### src/rtl/pc_fetch_unit_pkg.sv
`default_nettype none
// ============================================================================
//  Module  : pc_fetch_unit_pkg
//  Brief   : Shared constants, state encodings and helpers for the F-stage PC.
//  Revision: 1.0  initial release
// ============================================================================
package pc_fetch_unit_pkg;

    localparam int                 c_pc_w     = 32;
    localparam logic [c_pc_w-1:0]  c_reset_pc = 32'h0000_3000;
    localparam logic [c_pc_w-1:0]  c_pc_step  = 32'd4;

    localparam logic [0:0] ST_RUN  = 1'b0;
    localparam logic [0:0] ST_HOLD = 1'b1;

    // Instruction fetch is word-granular; low address bits are dropped on load.
    function automatic logic [c_pc_w-1:0] word_align(input logic [c_pc_w-1:0] a);
        return a & ~32'h0000_0003;
    endfunction

    function automatic logic is_misaligned(input logic [1:0] lo);
        return |lo;
    endfunction

endpackage
`default_nettype wire

### src/rtl/pc_pending_buf.sv
`default_nettype none
// ============================================================================
//  Module  : pc_pending_buf
//  Brief   : One-deep redirect target buffer with valid flag (load/clear).
//  Revision: 1.0  initial release
// ============================================================================
module pc_pending_buf
    import pc_fetch_unit_pkg::*;
#(
    parameter int PC_W = c_pc_w
) (
    input  logic            clk,
    input  logic            rst,
    input  logic            i_load,
    input  logic            i_clear,
    input  logic [PC_W-1:0] i_target,
    output logic            o_valid,
    output logic [PC_W-1:0] o_target
);

    logic            r_valid;
    logic [PC_W-1:0] r_target;

    // A load always overwrites: the newest captured redirect is the one kept.
    always_ff @(posedge clk) begin
        if (rst) begin
            r_valid  <= 1'b0;
            r_target <= '0;
        end else if (i_load) begin
            r_valid  <= 1'b1;
            r_target <= i_target;
        end else if (i_clear) begin
            r_valid  <= 1'b0;
            r_target <= '0;
        end
    end

    assign o_valid  = r_valid;
    assign o_target = r_target;

endmodule
`default_nettype wire

### src/rtl/pc_fetch_unit.sv
`default_nettype none
// ============================================================================
//  Module  : pc_fetch_unit
//  Brief   : F-stage program counter with D-stage redirects and stall buffering.
//  Revision: 1.0  initial release
// ============================================================================
module pc_fetch_unit
    import pc_fetch_unit_pkg::*;
#(
    parameter logic [31:0] RESET_PC = c_reset_pc,
    parameter int          PC_W     = c_pc_w
) (
    input  logic            clk,
    input  logic            reset,
    input  logic            stall,
    input  logic            redirect_valid,
    input  logic [PC_W-1:0] redirect_target,
    input  logic            jr_valid,
    input  logic [PC_W-1:0] jr_target,
    output logic [PC_W-1:0] PC_F,
    output logic [PC_W-1:0] PC4_F,
    output logic            pending,
    output logic            adel_f,
    output logic            redirect_clash
);

    logic [0:0]      r_state;
    logic [PC_W-1:0] r_pc;
    logic            r_adel;
    logic            r_clash;

    logic [0:0]      w_state_nxt;
    logic            w_req;
    logic [PC_W-1:0] w_req_tgt;
    logic [PC_W-1:0] w_load_tgt;
    logic            w_pc_load;
    logic            w_pc_step;
    logic [PC_W-1:0] w_pc4;
    logic [PC_W-1:0] w_pc_nxt;
    logic            w_buf_load;
    logic            w_buf_clear;
    logic            w_buf_valid;
    logic [PC_W-1:0] w_buf_target;

    assign w_pc4 = r_pc + c_pc_step;

    pc_pending_buf #(
        .PC_W (PC_W)
    ) u_pending_buf (
        .clk      (clk),
        .rst      (reset),
        .i_load   (w_buf_load),
        .i_clear  (w_buf_clear),
        .i_target (w_req_tgt),
        .o_valid  (w_buf_valid),
        .o_target (w_buf_target)
    );

    always_comb begin
        w_state_nxt = r_state;
        w_pc_load   = 1'b0;
        w_pc_step   = 1'b0;
        w_buf_load  = 1'b0;
        w_buf_clear = 1'b0;
        w_req       = redirect_valid | jr_valid;
        // Branch/jump outranks jr when both arrive together.
        w_req_tgt   = redirect_valid ? redirect_target : jr_target;
        w_load_tgt  = w_req_tgt;

        case (r_state)
            ST_RUN: begin
                if (!stall) begin
                    if (w_req) w_pc_load = 1'b1;
                    else       w_pc_step = 1'b1;
                end else if (w_req) begin
                    w_buf_load  = 1'b1;
                    w_state_nxt = ST_HOLD;
                end
            end
            ST_HOLD: begin
                if (stall) begin
                    w_buf_load = w_req;
                end else begin
                    // A live request is newer than anything buffered.
                    w_buf_clear = 1'b1;
                    w_state_nxt = ST_RUN;
                    if (w_req) begin
                        w_pc_load = 1'b1;
                    end else if (w_buf_valid) begin
                        w_pc_load  = 1'b1;
                        w_load_tgt = w_buf_target;
                    end else begin
                        w_pc_step = 1'b1;
                    end
                end
            end
            default: w_state_nxt = ST_RUN;
        endcase

        if (w_pc_load)      w_pc_nxt = word_align(w_load_tgt);
        else if (w_pc_step) w_pc_nxt = w_pc4;
        else                w_pc_nxt = r_pc;
    end

    always_ff @(posedge clk) begin
        if (reset) begin
            r_state <= ST_RUN;
            r_pc    <= RESET_PC;
            r_adel  <= 1'b0;
            r_clash <= 1'b0;
        end else begin
            r_state <= w_state_nxt;
            r_pc    <= w_pc_nxt;
            r_adel  <= w_pc_load & is_misaligned(w_load_tgt[1:0]);
            r_clash <= redirect_valid & jr_valid;
        end
    end

    assign PC_F           = r_pc;
    assign PC4_F          = w_pc4;
    assign pending        = (r_state == ST_HOLD);
    assign adel_f         = r_adel;
    assign redirect_clash = r_clash;

endmodule
`default_nettype wire

### config.mk
export PLATFORM = asap7
export DESIGN_NAME = pc_fetch_unit
export DESIGN_NICKNAME = d
export VERILOG_FILES = /design/src/rtl/pc_fetch_unit_pkg.sv /design/src/rtl/pc_pending_buf.sv /design/src/rtl/pc_fetch_unit.sv
export SDC_FILE = /design/constraint.sdc
export NUM_CORES = 1
export LEC_CHECK = 0
export BUFFER_PORTS_ARGS = -buffer_cell BUFx2_ASAP7_75t_R
export CAP_MARGIN = 10
export CORE_MARGIN = 1.5
export CORE_UTILIZATION = 54
export CORNER = TC
export CTS_BUF_LIST = BUFx8_ASAP7_75t_R BUFx16f_ASAP7_75t_R
export DETAILED_ROUTE_END_ITERATION = 16
export GPL_TIMING_DRIVEN = 0
export PLACE_DENSITY = 0.79
export SETUP_SLACK_MARGIN = 10.0
export SYNTH_ARGS = -nofsm -noshare
export SYNTH_HDL_FRONTEND = slang
export SYNTH_SLANG_ARGS = --single-unit
### constraint.sdc
# times in ps, capacitances in fF
create_clock -name clk -period 480 [get_ports clk]
set_input_delay 120 -clock clk [delete_from_list [all_inputs] [get_ports clk]]
set_output_delay 120 -clock clk [all_outputs]
set_load 0.5 [all_outputs]
# Word level (Yosys, flattened, before mapping)
# Index checks and enable logic that the tools add are counted.
# op_classes
eq_ne	0
mul	0
muxes	30
bitwise_logic	4
div_mod_pow	0
addsub	1
magnitude_cmp	0
n_shift	0
reduce_logical	4
# ops
cell	count
32-bit two-way mux	9
32-bit by 3-bit adder with 32-bit output (second input constant)	1
1-bit two-way mux	17
1-bit case mux with 2 select lines	4
2-bit nonzero test	2
2-bit OR reduction	2
1-bit AND	2
1-bit NOT	1
1-bit bitwise OR	1
# word_totals
elab_cells	46
mem_bits_rw	0
input_bits	69
n_memories	0
ff_bits	68
rom_bits	0
latchBits	0

# Logic depth before layout (Yosys ltp)
# Gate-level depths: netlist of the first run.
# logic_depth
depth_word	7
depth_mapped	9
ltp_nobuf	6

# Modules after synthesis
# A second synthesis of the first run with hierarchy kept.
# unflattened
hier_cells	564
area_unflattened_um2	64.662
# modules_own_cells
module	cells_each	area_each_um2	n_inst	seq_area_each_um2
pc_fetch_unit	417	45.198	1	9.623
pc_pending_buf	147	19.464	1	9.623

# Worst setup path before layout of the first run
# Ideal clock, no wire load.
# synth_path
path_type	flip-flop to output port
start	register r_pc[2] (netlist: PC_F[2])
end	output port PC4_F[23]
slack_ps	80.5
path_stages_with_launch	7
required_time_ps	360.0
arrival_ps	279.5
cell_sequence	DFFHQNx1 OR4x1 BUFx6f OR2x6 OR3x1 OR5x1 OA21x2
# synth_via
elab_chain_cells	1
# synth_lines
element	line	rtl
start: declaration	pc_fetch_unit.sv:28	logic [PC_W-1:0] r_pc;
start signal: assignment	pc_fetch_unit.sv:113	r_pc <= w_pc_nxt;
32-bit by 3-bit adder with 32-bit output	pc_fetch_unit.sv:45	assign w_pc4 = r_pc + c_pc_step;
end: declaration	pc_fetch_unit.sv:21	output logic [PC_W-1:0] PC4_F,
# No other way between the ends.

# Final worst setup path of the first run
# layout_path
start	register r_pc[4] (netlist: PC_F[4])
end	output port PC4_F[24]
# Same word-level chain as after synthesis.

==> metrics, run 1 <==
run status=completed; worst path bufs/invs=2; Worst path slowest cell=DFFHQNx1; Clk Latency, worst-skew pair=54 ps; startpoint types=register; Period minus WS final=465 ps; Crit. End Element=primary output; clock buffer depth=2; share of cells above drive strength 1=0.483; htree depth=3; Root Driver=BUFx8; num rows=40; vias=between 5000 and 6000; Req. time, crit path=around 360 ps; fmax=2.15 GHz; initial DRC count=150; clock sink count=66; Mapped Area=65.0 sq um; Starting Density=0.552; post-route cell area=around 81 sq um; top cell family by delay on the critical path=simple AND/OR/NAND/NOR gates; routability cong.=0.542; core area=about 120 sq um; total grt overflow=0; Die ar.=approximately 200 sq um; Layout area overhead=24.3%; peak supply drop=4.09 mV; largest net degree at the start of global routing=13; DRT Pass-1 Iters=4; ranking of synthesized cells by area=DFFHQNx1 (30%), AND2x2 (9.7%), AO21x1 (7.0%); cell count after synthesis=550; Yosys top cell by area=DFFHQNx1; Max Cap Viol=0; IO Port Bufs=130; FF-to-FF End=PC_F[21]$_SDFFE_PP0P_; Slew Viols, Final=0; aggregate global-route resource usage=0.105; Synth top area share=0.296; wire length per cell=2.15 microns; crit-path cells=OR4x1 > BUFx6f > OR2x6 > OR3x1 > OR5x1 > AOI22x1 > BUFx2; critical path's largest stage delay=58 ps; Area after DPL=76.9 sq um; most frequent cells in the layout=BUFx2 (170), AND2x2 (72), DFFHQNx1 (64); register area share after synthesis=0.296; register area=approximately 19 sq um; Final Hold Vio Count=0; distinct cell type count after synthesis=32; post-route setup TNS=0 ps; Final Skew=3.46 ps; Die W=14.0 microns; FF-to-FF Start=PC_F[4]$_SDFFE_PP0P_; PD cells=5840 mW/mm^2; syn avg cell area=0.118 sq um; Final ANT Viol Nets=0; reg2reg path depth=8; NumNets Final=774; Filler Cell Count=633; CTS buffer count=9; cell count along the critical path=7; Syn. warnings=1; DRC viols=0; die height=14.0 microns; CTS tree=built; P_leak=74.6 nW; fin crit share=0.969; total wire length=1700 microns; Crit Path Category=reg -> out; commonest non-fill, non-tap cell in the layout=BUFx2; via/cell ratio=7.08; worst slew pin tran=between 70 and 80 ps; Primary FF master, synth=DFFHQNx1; endpoints failing setup=0; RSZ-0062 raised after global routing=yes; CTS Hold Bufs=0; first-pass GRT wire length=2680 microns; slew margin rel.=0.763; Crit Path Max Fanout=9; ant diodes=0; area occupied by multi-input gates=a little over 40 sq um; I/O pins=136; crit path to=PC4_F[24]; hold crit path type=reg -> reg; vias in the first global route=roughly 5300; Post-synth ARST share=0; Final HPWL DP=~1400 microns; WP data arrival=345 ps; Synth Register Bits=66; Worst Setup SP=PC_F[4]$_SDFFE_PP0P_; CTS clk-pin slew, worst paths=16 ps; FF-to-FF setup slack=~170 ps
synth_stat cells, types with 2 or more instances:
cell,count
AND2x2,72
AND3x1,5
AND4x1,5
AND5x1,2
AO21x1,52
AO22x1,7
AO32x1,9
AOI21x1,31
AOI22x1,2
BUFx2,40
BUFx3,2
DFFHQNx1,66
INVx1,49
NAND2x1,44
NOR2x1,18
NOR3x1,2
OA211x2,20
OA21x2,12
OAI21x1,11
OAI22x1,25
OR2x2,17
OR3x1,21
OR4x1,12
OR5x1,4
XNOR2x2,15
timing repair:
action	4_1_cts	5_1_grt
endpoints found under the setup margin	10	5
gates resized for setup	2	2
pin swaps	1	3
setup buffers	3	8
worst min-delay path, stage by stage, from the launching register on:
cell	delay, ps
DFFHQNx1	54
OAI22x1	11
AND2x2	19
report_power, final:
group / switching (mW) / internal (mW)
combinational: 0.0523 / 0.0578
sequential: 0.00981 / 0.176
clock: 0.0669 / 0.109
final cells by class:
class / instances / share of cell area
Clock inverter: 4 / 0.00343
Multi-Input combinational cell: 391 / 0.500
Sequential cell: 66 / 0.239
Inverter: 49 / 0.0265
Clock buffer: 12 / 0.0314
Timing Repair Buffer: 141 / 0.129
Tie cell: 4 / 0.00217
Tap cell: 80 / 0.0289
Buffer: 43 / 0.0401
metal layers:
metal,wire (microns),track usage
M2,614,0.241
M3,808,0.210
M4,190,0.0243
M5,85,0.0359
M6,0,0
M7,0,0
kinds of logic (layout without fill, tap and decap cells):
logic type / after synthesis / after routing / synth area share
other: 1 / 4 / 0.000673
AO/OA/AOI/OAI: 172 / 172 / 0.298
AND/OR/NAND/NOR: 203 / 203 / 0.283
flip-flops: 66 / 66 / 0.296
buffers and inverters: 92 / 249 / 0.0828
XOR/XNOR: 16 / 16 / 0.0395
registers in the layout, indices dropped and copies added (netlist names):
register                flops
u_pending_buf.o_target     32
PC_F                       30
adel_f                      1
pending                     1
redirect_clash              1
u_pending_buf.o_valid       1
how the worst min path moves through the flow:
stage | start | end | slack [ps] | cells after the start
2_1_floorplan | u_pending_buf.o_target[0]$_SDFFE_PP0P_ | u_pending_buf.o_target[0]$_SDFFE_PP0P_ | 67 | 2
3_5_place_dp | u_pending_buf.o_target[23]$_SDFFE_PP0P_ | u_pending_buf.o_target[23]$_SDFFE_PP0P_ | 69 | 2
3_3_place_gp | u_pending_buf.o_target[0]$_SDFFE_PP0P_ | u_pending_buf.o_target[0]$_SDFFE_PP0P_ | 68 | 2
6_report | u_pending_buf.o_target[23]$_SDFFE_PP0P_ | u_pending_buf.o_target[23]$_SDFFE_PP0P_ | 69 | 2
4_1_cts | u_pending_buf.o_target[23]$_SDFFE_PP0P_ | u_pending_buf.o_target[23]$_SDFFE_PP0P_ | 69 | 2
5_1_grt | u_pending_buf.o_target[24]$_SDFFE_PP0P_ | u_pending_buf.o_target[24]$_SDFFE_PP0P_ | 72 | 2
per-stage QoR:
step	setup slack, ps	cells	util	hold WS [ps]	power (mW)
3_5_place_dp	40.3	763	0.653	69.0	0.300
5_1_grt	7.06	790	0.686	71.7	0.484
3_3_place_gp	43.0	763	0.653	68.0	0.299
6_report	14.9	790	0.686	69.4	0.472
4_1_cts	12.6	782	0.679	69.3	0.471
2_1_floorplan	80.5	553	-	66.8	0.267
Power figures use the tool's default switching activity.
==> run 2: changes to the inputs <==
- CORE_UTILIZATION: 54 -> 49
- PLACE_DENSITY: 0.79 -> 0.76
- clock period: 480 -> 425 ps (I/O delays scaled with it)
==> run 2 against run 1 <==
- the flow now finishes with violations (setup timing)
- critical path depth unchanged
- cell count grew 2.7%
- clock skew rose by 0.25 ps
- register-to-register slack lost 59 ps
- flip-flop and latch count unchanged
- worst hold slack improved by 0.068 ps
- sequential power is 13% higher
- sequential share of layout area decreased by 0.47 points
- first-iteration DRC count down 55%
- design area up 1.9%
- setup slack worse by 38 ps
- power is 4.0% higher
- critical path type unchanged
==> metrics, run 2 (synthesis results as in run 1) <==
Layout area overhead=26.7%; RSZ-0062 raised after global routing=yes; Period minus WS final=448 ps; post-route cell area=82.3 sq um (+1.9%); NumNets Final=792 (+2.3%); Die W=14.5 microns (+3.9%); Final HPWL DP=1390 microns (+0.92%); largest net degree at the start of global routing=11 (-2); Filler Cell Count=724 (+14%); total wire length=1760 microns (+3.7%); crit path to=PC4_F[23]; I/O pins=136 (unchanged); ant diodes=0 (unchanged); WP data arrival=342 ps (-3 ps); run status=finished with violations; DRC viols=0 (unchanged); slew margin rel.=0.757 (-0.00645); CTS tree=built; Final ANT Viol Nets=0 (unchanged); post-route setup TNS=-103 ps (-103 ps); Crit. End Element=primary output; num rows=42 (+5.0%); share of cells above drive strength 1=0.495 (+0.0121); clock buffer depth=2 (unchanged); Root Driver=BUFx8; vias in the first global route=5346 (+0.98%); Crit Path Max Fanout=4 (-5); Worst Setup SP=PC_F[2]$_SDFFE_PP0P_; peak supply drop=1.99 mV (-51%); fin crit share=1.05; CTS Hold Bufs=0 (unchanged); routability cong.=0.575 (+6.1%); die height=14.5 microns (+3.9%); Starting Density=0.498 (-0.0534); initial DRC count=68 (-55%); startpoint types=register; Max Cap Viol=0 (unchanged); Area after DPL=77.0 sq um (+0.15%); Final Hold Vio Count=0 (unchanged); register area=19.3 sq um (about the same); Req. time, crit path=319 ps (-41 ps); Clk Latency, worst-skew pair=54 ps (about the same); fmax=2.23 GHz; FF-to-FF End=PC_F[24]$_SDFFE_PP0P_; endpoints failing setup=8 (+8); failing checks=setup timing; max FFs per register=32 (unchanged); Place WS=0.0680 ps (-40.2 ps); total grt overflow=0 (unchanged); Crit Path Category=reg -> out; wire length per cell=2.17 microns (+1.0%); Final Skew=3.71 ps (+0.254 ps); via/cell ratio=7.04 (-0.67%); P_leak=78.4 nW (+5.1%); CTS buffer count=9 (unchanged); CTS clk-pin slew, worst paths=15 ps (about the same); clock sink count=66 (unchanged); Slew Viols, Final=0 (unchanged); aggregate global-route resource usage=0.100 (-0.00503); IO Port Bufs=130 (unchanged); first-pass GRT wire length=2720 microns (+1.4%); htree depth=3 (unchanged); area occupied by multi-input gates=40.5 sq um (+0.51%); FF-to-FF Start=PC_F[2]$_SDFFE_PP0P_; Die ar.=211 sq um (+8.0%); commonest non-fill, non-tap cell in the layout=BUFx2; worst slew pin tran=77.9 ps (+2.06 ps); PD cells=5960 mW/mm^2 (+2.0%); vias=5706 (+2.0%); overall power=0.491 mW (+4.0%); hold crit path type=reg -> reg; FF-to-FF setup slack=108 ps (-59 ps); most frequent cells in the layout=BUFx2 (155), AND2x2 (70), DFFHQNx1 (65); core area=130 sq um (+11%); DRT Pass-1 Iters=3 (-1); reg2reg path depth=8 (unchanged); WHS=69.5 ps (+0.0684 ps); final worst setup slack=-22.9 ps (-37.8 ps)
run 2: cell types whose count changed in the layout (fill, tap and decap cells not counted), moves of 3 or more:
cell / previous run / this run
BUFx16f: 3 / 0
BUFx3: 13 / 42
BUFx6f: 1 / 5
BUFx2: 170 / 155
run 2: repair_timing:
| action | in CTS | in global routing |
|---|---|---|
| setup buffers | 19 | 10 |
| pin swaps | 16 | 20 |
| setup endpoints to repair | 19 | 22 |
| gates cloned | 0 | 0 |
| gates resized for setup | 13 | 15 |
run 2: metal layers:
metal,GRT usage,wire (microns)
M6,0,0
M4,0.0246,194
M2,0.225,634
M3,0.204,853
M5,0.0327,79
M7,0,0
run 2: layout make-up:
class | instances | area share
Sequential cell | 66 | 0.234
Clock inverter | 5 | 0.00337
Inverter | 49 | 0.0260
Multi-Input combinational cell | 391 | 0.493
Timing Repair Buffer | 159 | 0.151
Buffer | 43 | 0.0393
Clock buffer | 10 | 0.0213
Tie cell | 4 | 0.00213
Tap cell | 84 | 0.0298
run 2: critical path, cell delays in order, from the launching register on:
cell and delay (ps):
DFFHQNx2 62, OR4x1 40, BUFx6f 21, OR2x6 26
OR3x1 36, OR5x1 58, OA21x2 25, BUFx3 18
run 2: stage by stage:
step           cells   util
2_1_floorplan    553      -
3_3_place_gp     767  0.591
3_5_place_dp     767  0.591
4_1_cts          801  0.621
5_1_grt          811  0.631
6_report         811  0.631
run 2: worst min path at each step:
stage | start | end | slack [ps] | depth (start not counted)
CTS | u_pending_buf.o_target[2]$_SDFFE_PP0P_ | u_pending_buf.o_target[2]$_SDFFE_PP0P_ | 69 | 2
detailed placement | u_pending_buf.o_target[2]$_SDFFE_PP0P_ | u_pending_buf.o_target[2]$_SDFFE_PP0P_ | 69 | 2
global route | u_pending_buf.o_target[2]$_SDFFE_PP0P_ | u_pending_buf.o_target[2]$_SDFFE_PP0P_ | 70 | 2
global placement | u_pending_buf.o_target[0]$_SDFFE_PP0P_ | u_pending_buf.o_target[0]$_SDFFE_PP0P_ | 68 | 2
floorplan | u_pending_buf.o_target[0]$_SDFFE_PP0P_ | u_pending_buf.o_target[0]$_SDFFE_PP0P_ | 67 | 2
finish | u_pending_buf.o_target[27]$_SDFFE_PP0P_ | u_pending_buf.o_target[27]$_SDFFE_PP0P_ | 69 | 2
run 2: power breakdown:
group	internal [mW]	switching, mW
Combinational	0.0689	0.0612
Clock	0.0824	0.0683
Sequential	0.200	0.0103
Total	0.351	0.140
==> run 3: changes to the inputs <==
- CORE_UTILIZATION: 49 -> 40
- PLACE_DENSITY: 0.76 -> 0.64
==> run 3 against run 2 <==
- the flow still finishes with violations (setup timing)
- clock skew is 0.51 ps lower
- critical path depth is the same
- power up 1.9%
- flip-flop and latch count is the same
- highest routed layer unchanged
- critical endpoint is now PC4_F[24]
- global-route usage down 1.0 points
- via count fell by 0.23%
- sequential share of layout area shrank 0.12 points
==> metrics, run 3 (synthesis results as in run 1) <==
P_leak=78.6 nW (+0.26%); startpoint types=register; worst slew pin tran=78.9 ps (+1.09 ps); DRT Pass-1 Iters=4 (+1); first-pass GRT wire length=2810 microns (+3.5%); Final HPWL DP=1460 microns (+4.8%); RSZ-0062 raised after global routing=yes; die height=15.7 microns (+8.5%); Final Hold Vio Count=0 (unchanged); Slew Viols, Final=0 (unchanged); Root Driver=BUFx8; FF-to-FF Start=PC_F[2]$_SDFFE_PP0P_; vias in the first global route=5270 (-1.4%); I/O pins=136 (unchanged); Final Skew=3.20 ps (-0.511 ps); most frequent cells in the layout=BUFx2 (153), AND2x2 (71), DFFHQNx1 (65); run status=finished with violations; DRC viols=0 (unchanged); ant diodes=0 (unchanged); failing checks=setup timing; clock sink count=66 (unchanged); FF-to-FF setup slack=90 ps (-17 ps); core area=158 sq um (+21%); M2 Wirelength=690 microns (+8.8%); max FFs per register=32 (unchanged); Die W=15.7 microns (+8.5%); Place WS=-0.247 ps (-0.315 ps); IO Port Bufs=130 (unchanged); Req. time, crit path=319 ps (about the same); htree depth=3 (unchanged); CTS clk-pin slew, worst paths=15 ps (about the same); Period minus WS final=448 ps (-0.181 ps); clock buffer depth=2 (unchanged); FF-to-FF End=PC_F[24]$_SDFFE_PP0P_; share of cells above drive strength 1=0.496 (+0.000705); vias=5693 (-0.23%); aggregate global-route resource usage=0.0901 (-0.0102); crit path to=PC4_F[24]; routability cong.=0.563 (-2.1%); WP data arrival=341 ps (about the same); Layout area overhead=27.3%; via/cell ratio=6.93 (-1.6%); Die ar.=248 sq um (+18%); slew margin rel.=0.753 (-0.00341); peak supply drop=2.06 mV (+3.5%); DR WL M4=195 microns (+0.52%); M3 WL post-DR=882 microns (+3.4%); WHS=69.3 ps (-0.165 ps); fin crit share=1.05 (about the same); Max Cap Viol=0 (unchanged); commonest non-fill, non-tap cell in the layout=BUFx2; Clk Latency, worst-skew pair=54 ps (about the same); num rows=46 (+9.5%); CTS buffer count=9 (unchanged); Worst Setup SP=PC_F[2]$_SDFFE_PP0P_; total wire length=1870 microns (+6.4%); hold crit path type=reg -> reg; Crit Path Category=reg -> out; NumNets Final=794 (+0.25%); Crit Path Max Fanout=5 (+1); initial DRC count=102 (+50%); fmax=2.23 GHz (about the same); CTS Hold Bufs=0 (unchanged); largest net degree at the start of global routing=11 (unchanged); final worst setup slack=-22.7 ps (+0.181 ps); wire length per cell=2.28 microns (+4.9%); endpoints failing setup=10 (+2); reg2reg path depth=9 (+1); Final ANT Viol Nets=0 (unchanged); CTS tree=built; total grt overflow=0 (unchanged); Crit. End Element=primary output; PD cells=6040 mW/mm^2 (+1.3%); Starting Density=0.412 (-0.0859)
-- run 3: power breakdown --
group          switching, mW  leakage, nW  internal, mW
Combinational         0.0621         60.9        0.0691
Clock                 0.0688         2.83        0.0900
Sequential            0.0101         14.8         0.200
Total                  0.141         78.6         0.359
-- run 3: area by class of cell --
| type | instances | area, sq um |
|---|---|---|
| Tie cell | 4 | 0.175 |
| Clock inverter | 5 | 0.262 |
| Fill cell | 872 | 74.9 |
| Clock buffer | 11 | 1.92 |
| Inverter | 49 | 2.14 |
| Buffer | 43 | 3.24 |
| Timing Repair Buffer | 161 | 12.6 |
| Sequential cell | 66 | 19.3 |
| Multi-Input combinational cell | 391 | 40.5 |
| Tap cell | 92 | 2.68 |
-- run 3: worst min-delay path by stage --
stage,startpoint,endpoint,cells after the start
2_1_floorplan,u_pending_buf.o_target[0]$_SDFFE_PP0P_,u_pending_buf.o_target[0]$_SDFFE_PP0P_,2
3_3_place_gp,u_pending_buf.o_target[0]$_SDFFE_PP0P_,u_pending_buf.o_target[0]$_SDFFE_PP0P_,2
3_5_place_dp,u_pending_buf.o_target[12]$_SDFFE_PP0P_,u_pending_buf.o_target[12]$_SDFFE_PP0P_,2
4_1_cts,u_pending_buf.o_target[12]$_SDFFE_PP0P_,u_pending_buf.o_target[12]$_SDFFE_PP0P_,2
5_1_grt,u_pending_buf.o_target[0]$_SDFFE_PP0P_,u_pending_buf.o_target[0]$_SDFFE_PP0P_,2
6_report,u_pending_buf.o_target[31]$_SDFFE_PP0P_,u_pending_buf.o_target[31]$_SDFFE_PP0P_,2
-- run 3: repair_timing --
item / 4_1_cts / 5_1_grt
endpoints found under the setup margin: 19 / 17
pin swaps: 13 / 23
setup buffers: 14 / 17
gates resized for setup: 16 / 9
-- run 3: per-layer routing --
layer  up-vias  global-route usage  part of all wire
M7           -                   0                 0
M6           0                   0                 0
M5           0              0.0374             0.056
M4          90              0.0267              0.10
M3         387               0.176              0.47
M2        2983               0.199              0.37
M1        2233                   -                 -
-- run 3: through the flow --
| step | setup TNS [ps] | util | area, sq um | cells | total power [mW] |
|---|---|---|---|---|---|
| floorplan | 0 | - | 65.1 | 553 | 0.302 |
| global placement | -0.474 | 0.490 | 77.3 | 775 | 0.339 |
| detailed placement | -0.247 | 0.490 | 77.3 | 775 | 0.340 |
| CTS | -146 | 0.514 | 81.1 | 805 | 0.498 |
| global route | -218 | 0.525 | 82.7 | 822 | 0.514 |
| finish | -131 | 0.525 | 82.7 | 822 | 0.500 |
-- run 3: critical path, stage by stage, from the launching register on --
cell and delay [ps]:
DFFHQNx2 62, OR4x1 40, BUFx6f 22, OR2x6 26, OR3x1 35, OR5x1 57
AOI22x1 22, BUFx3 22
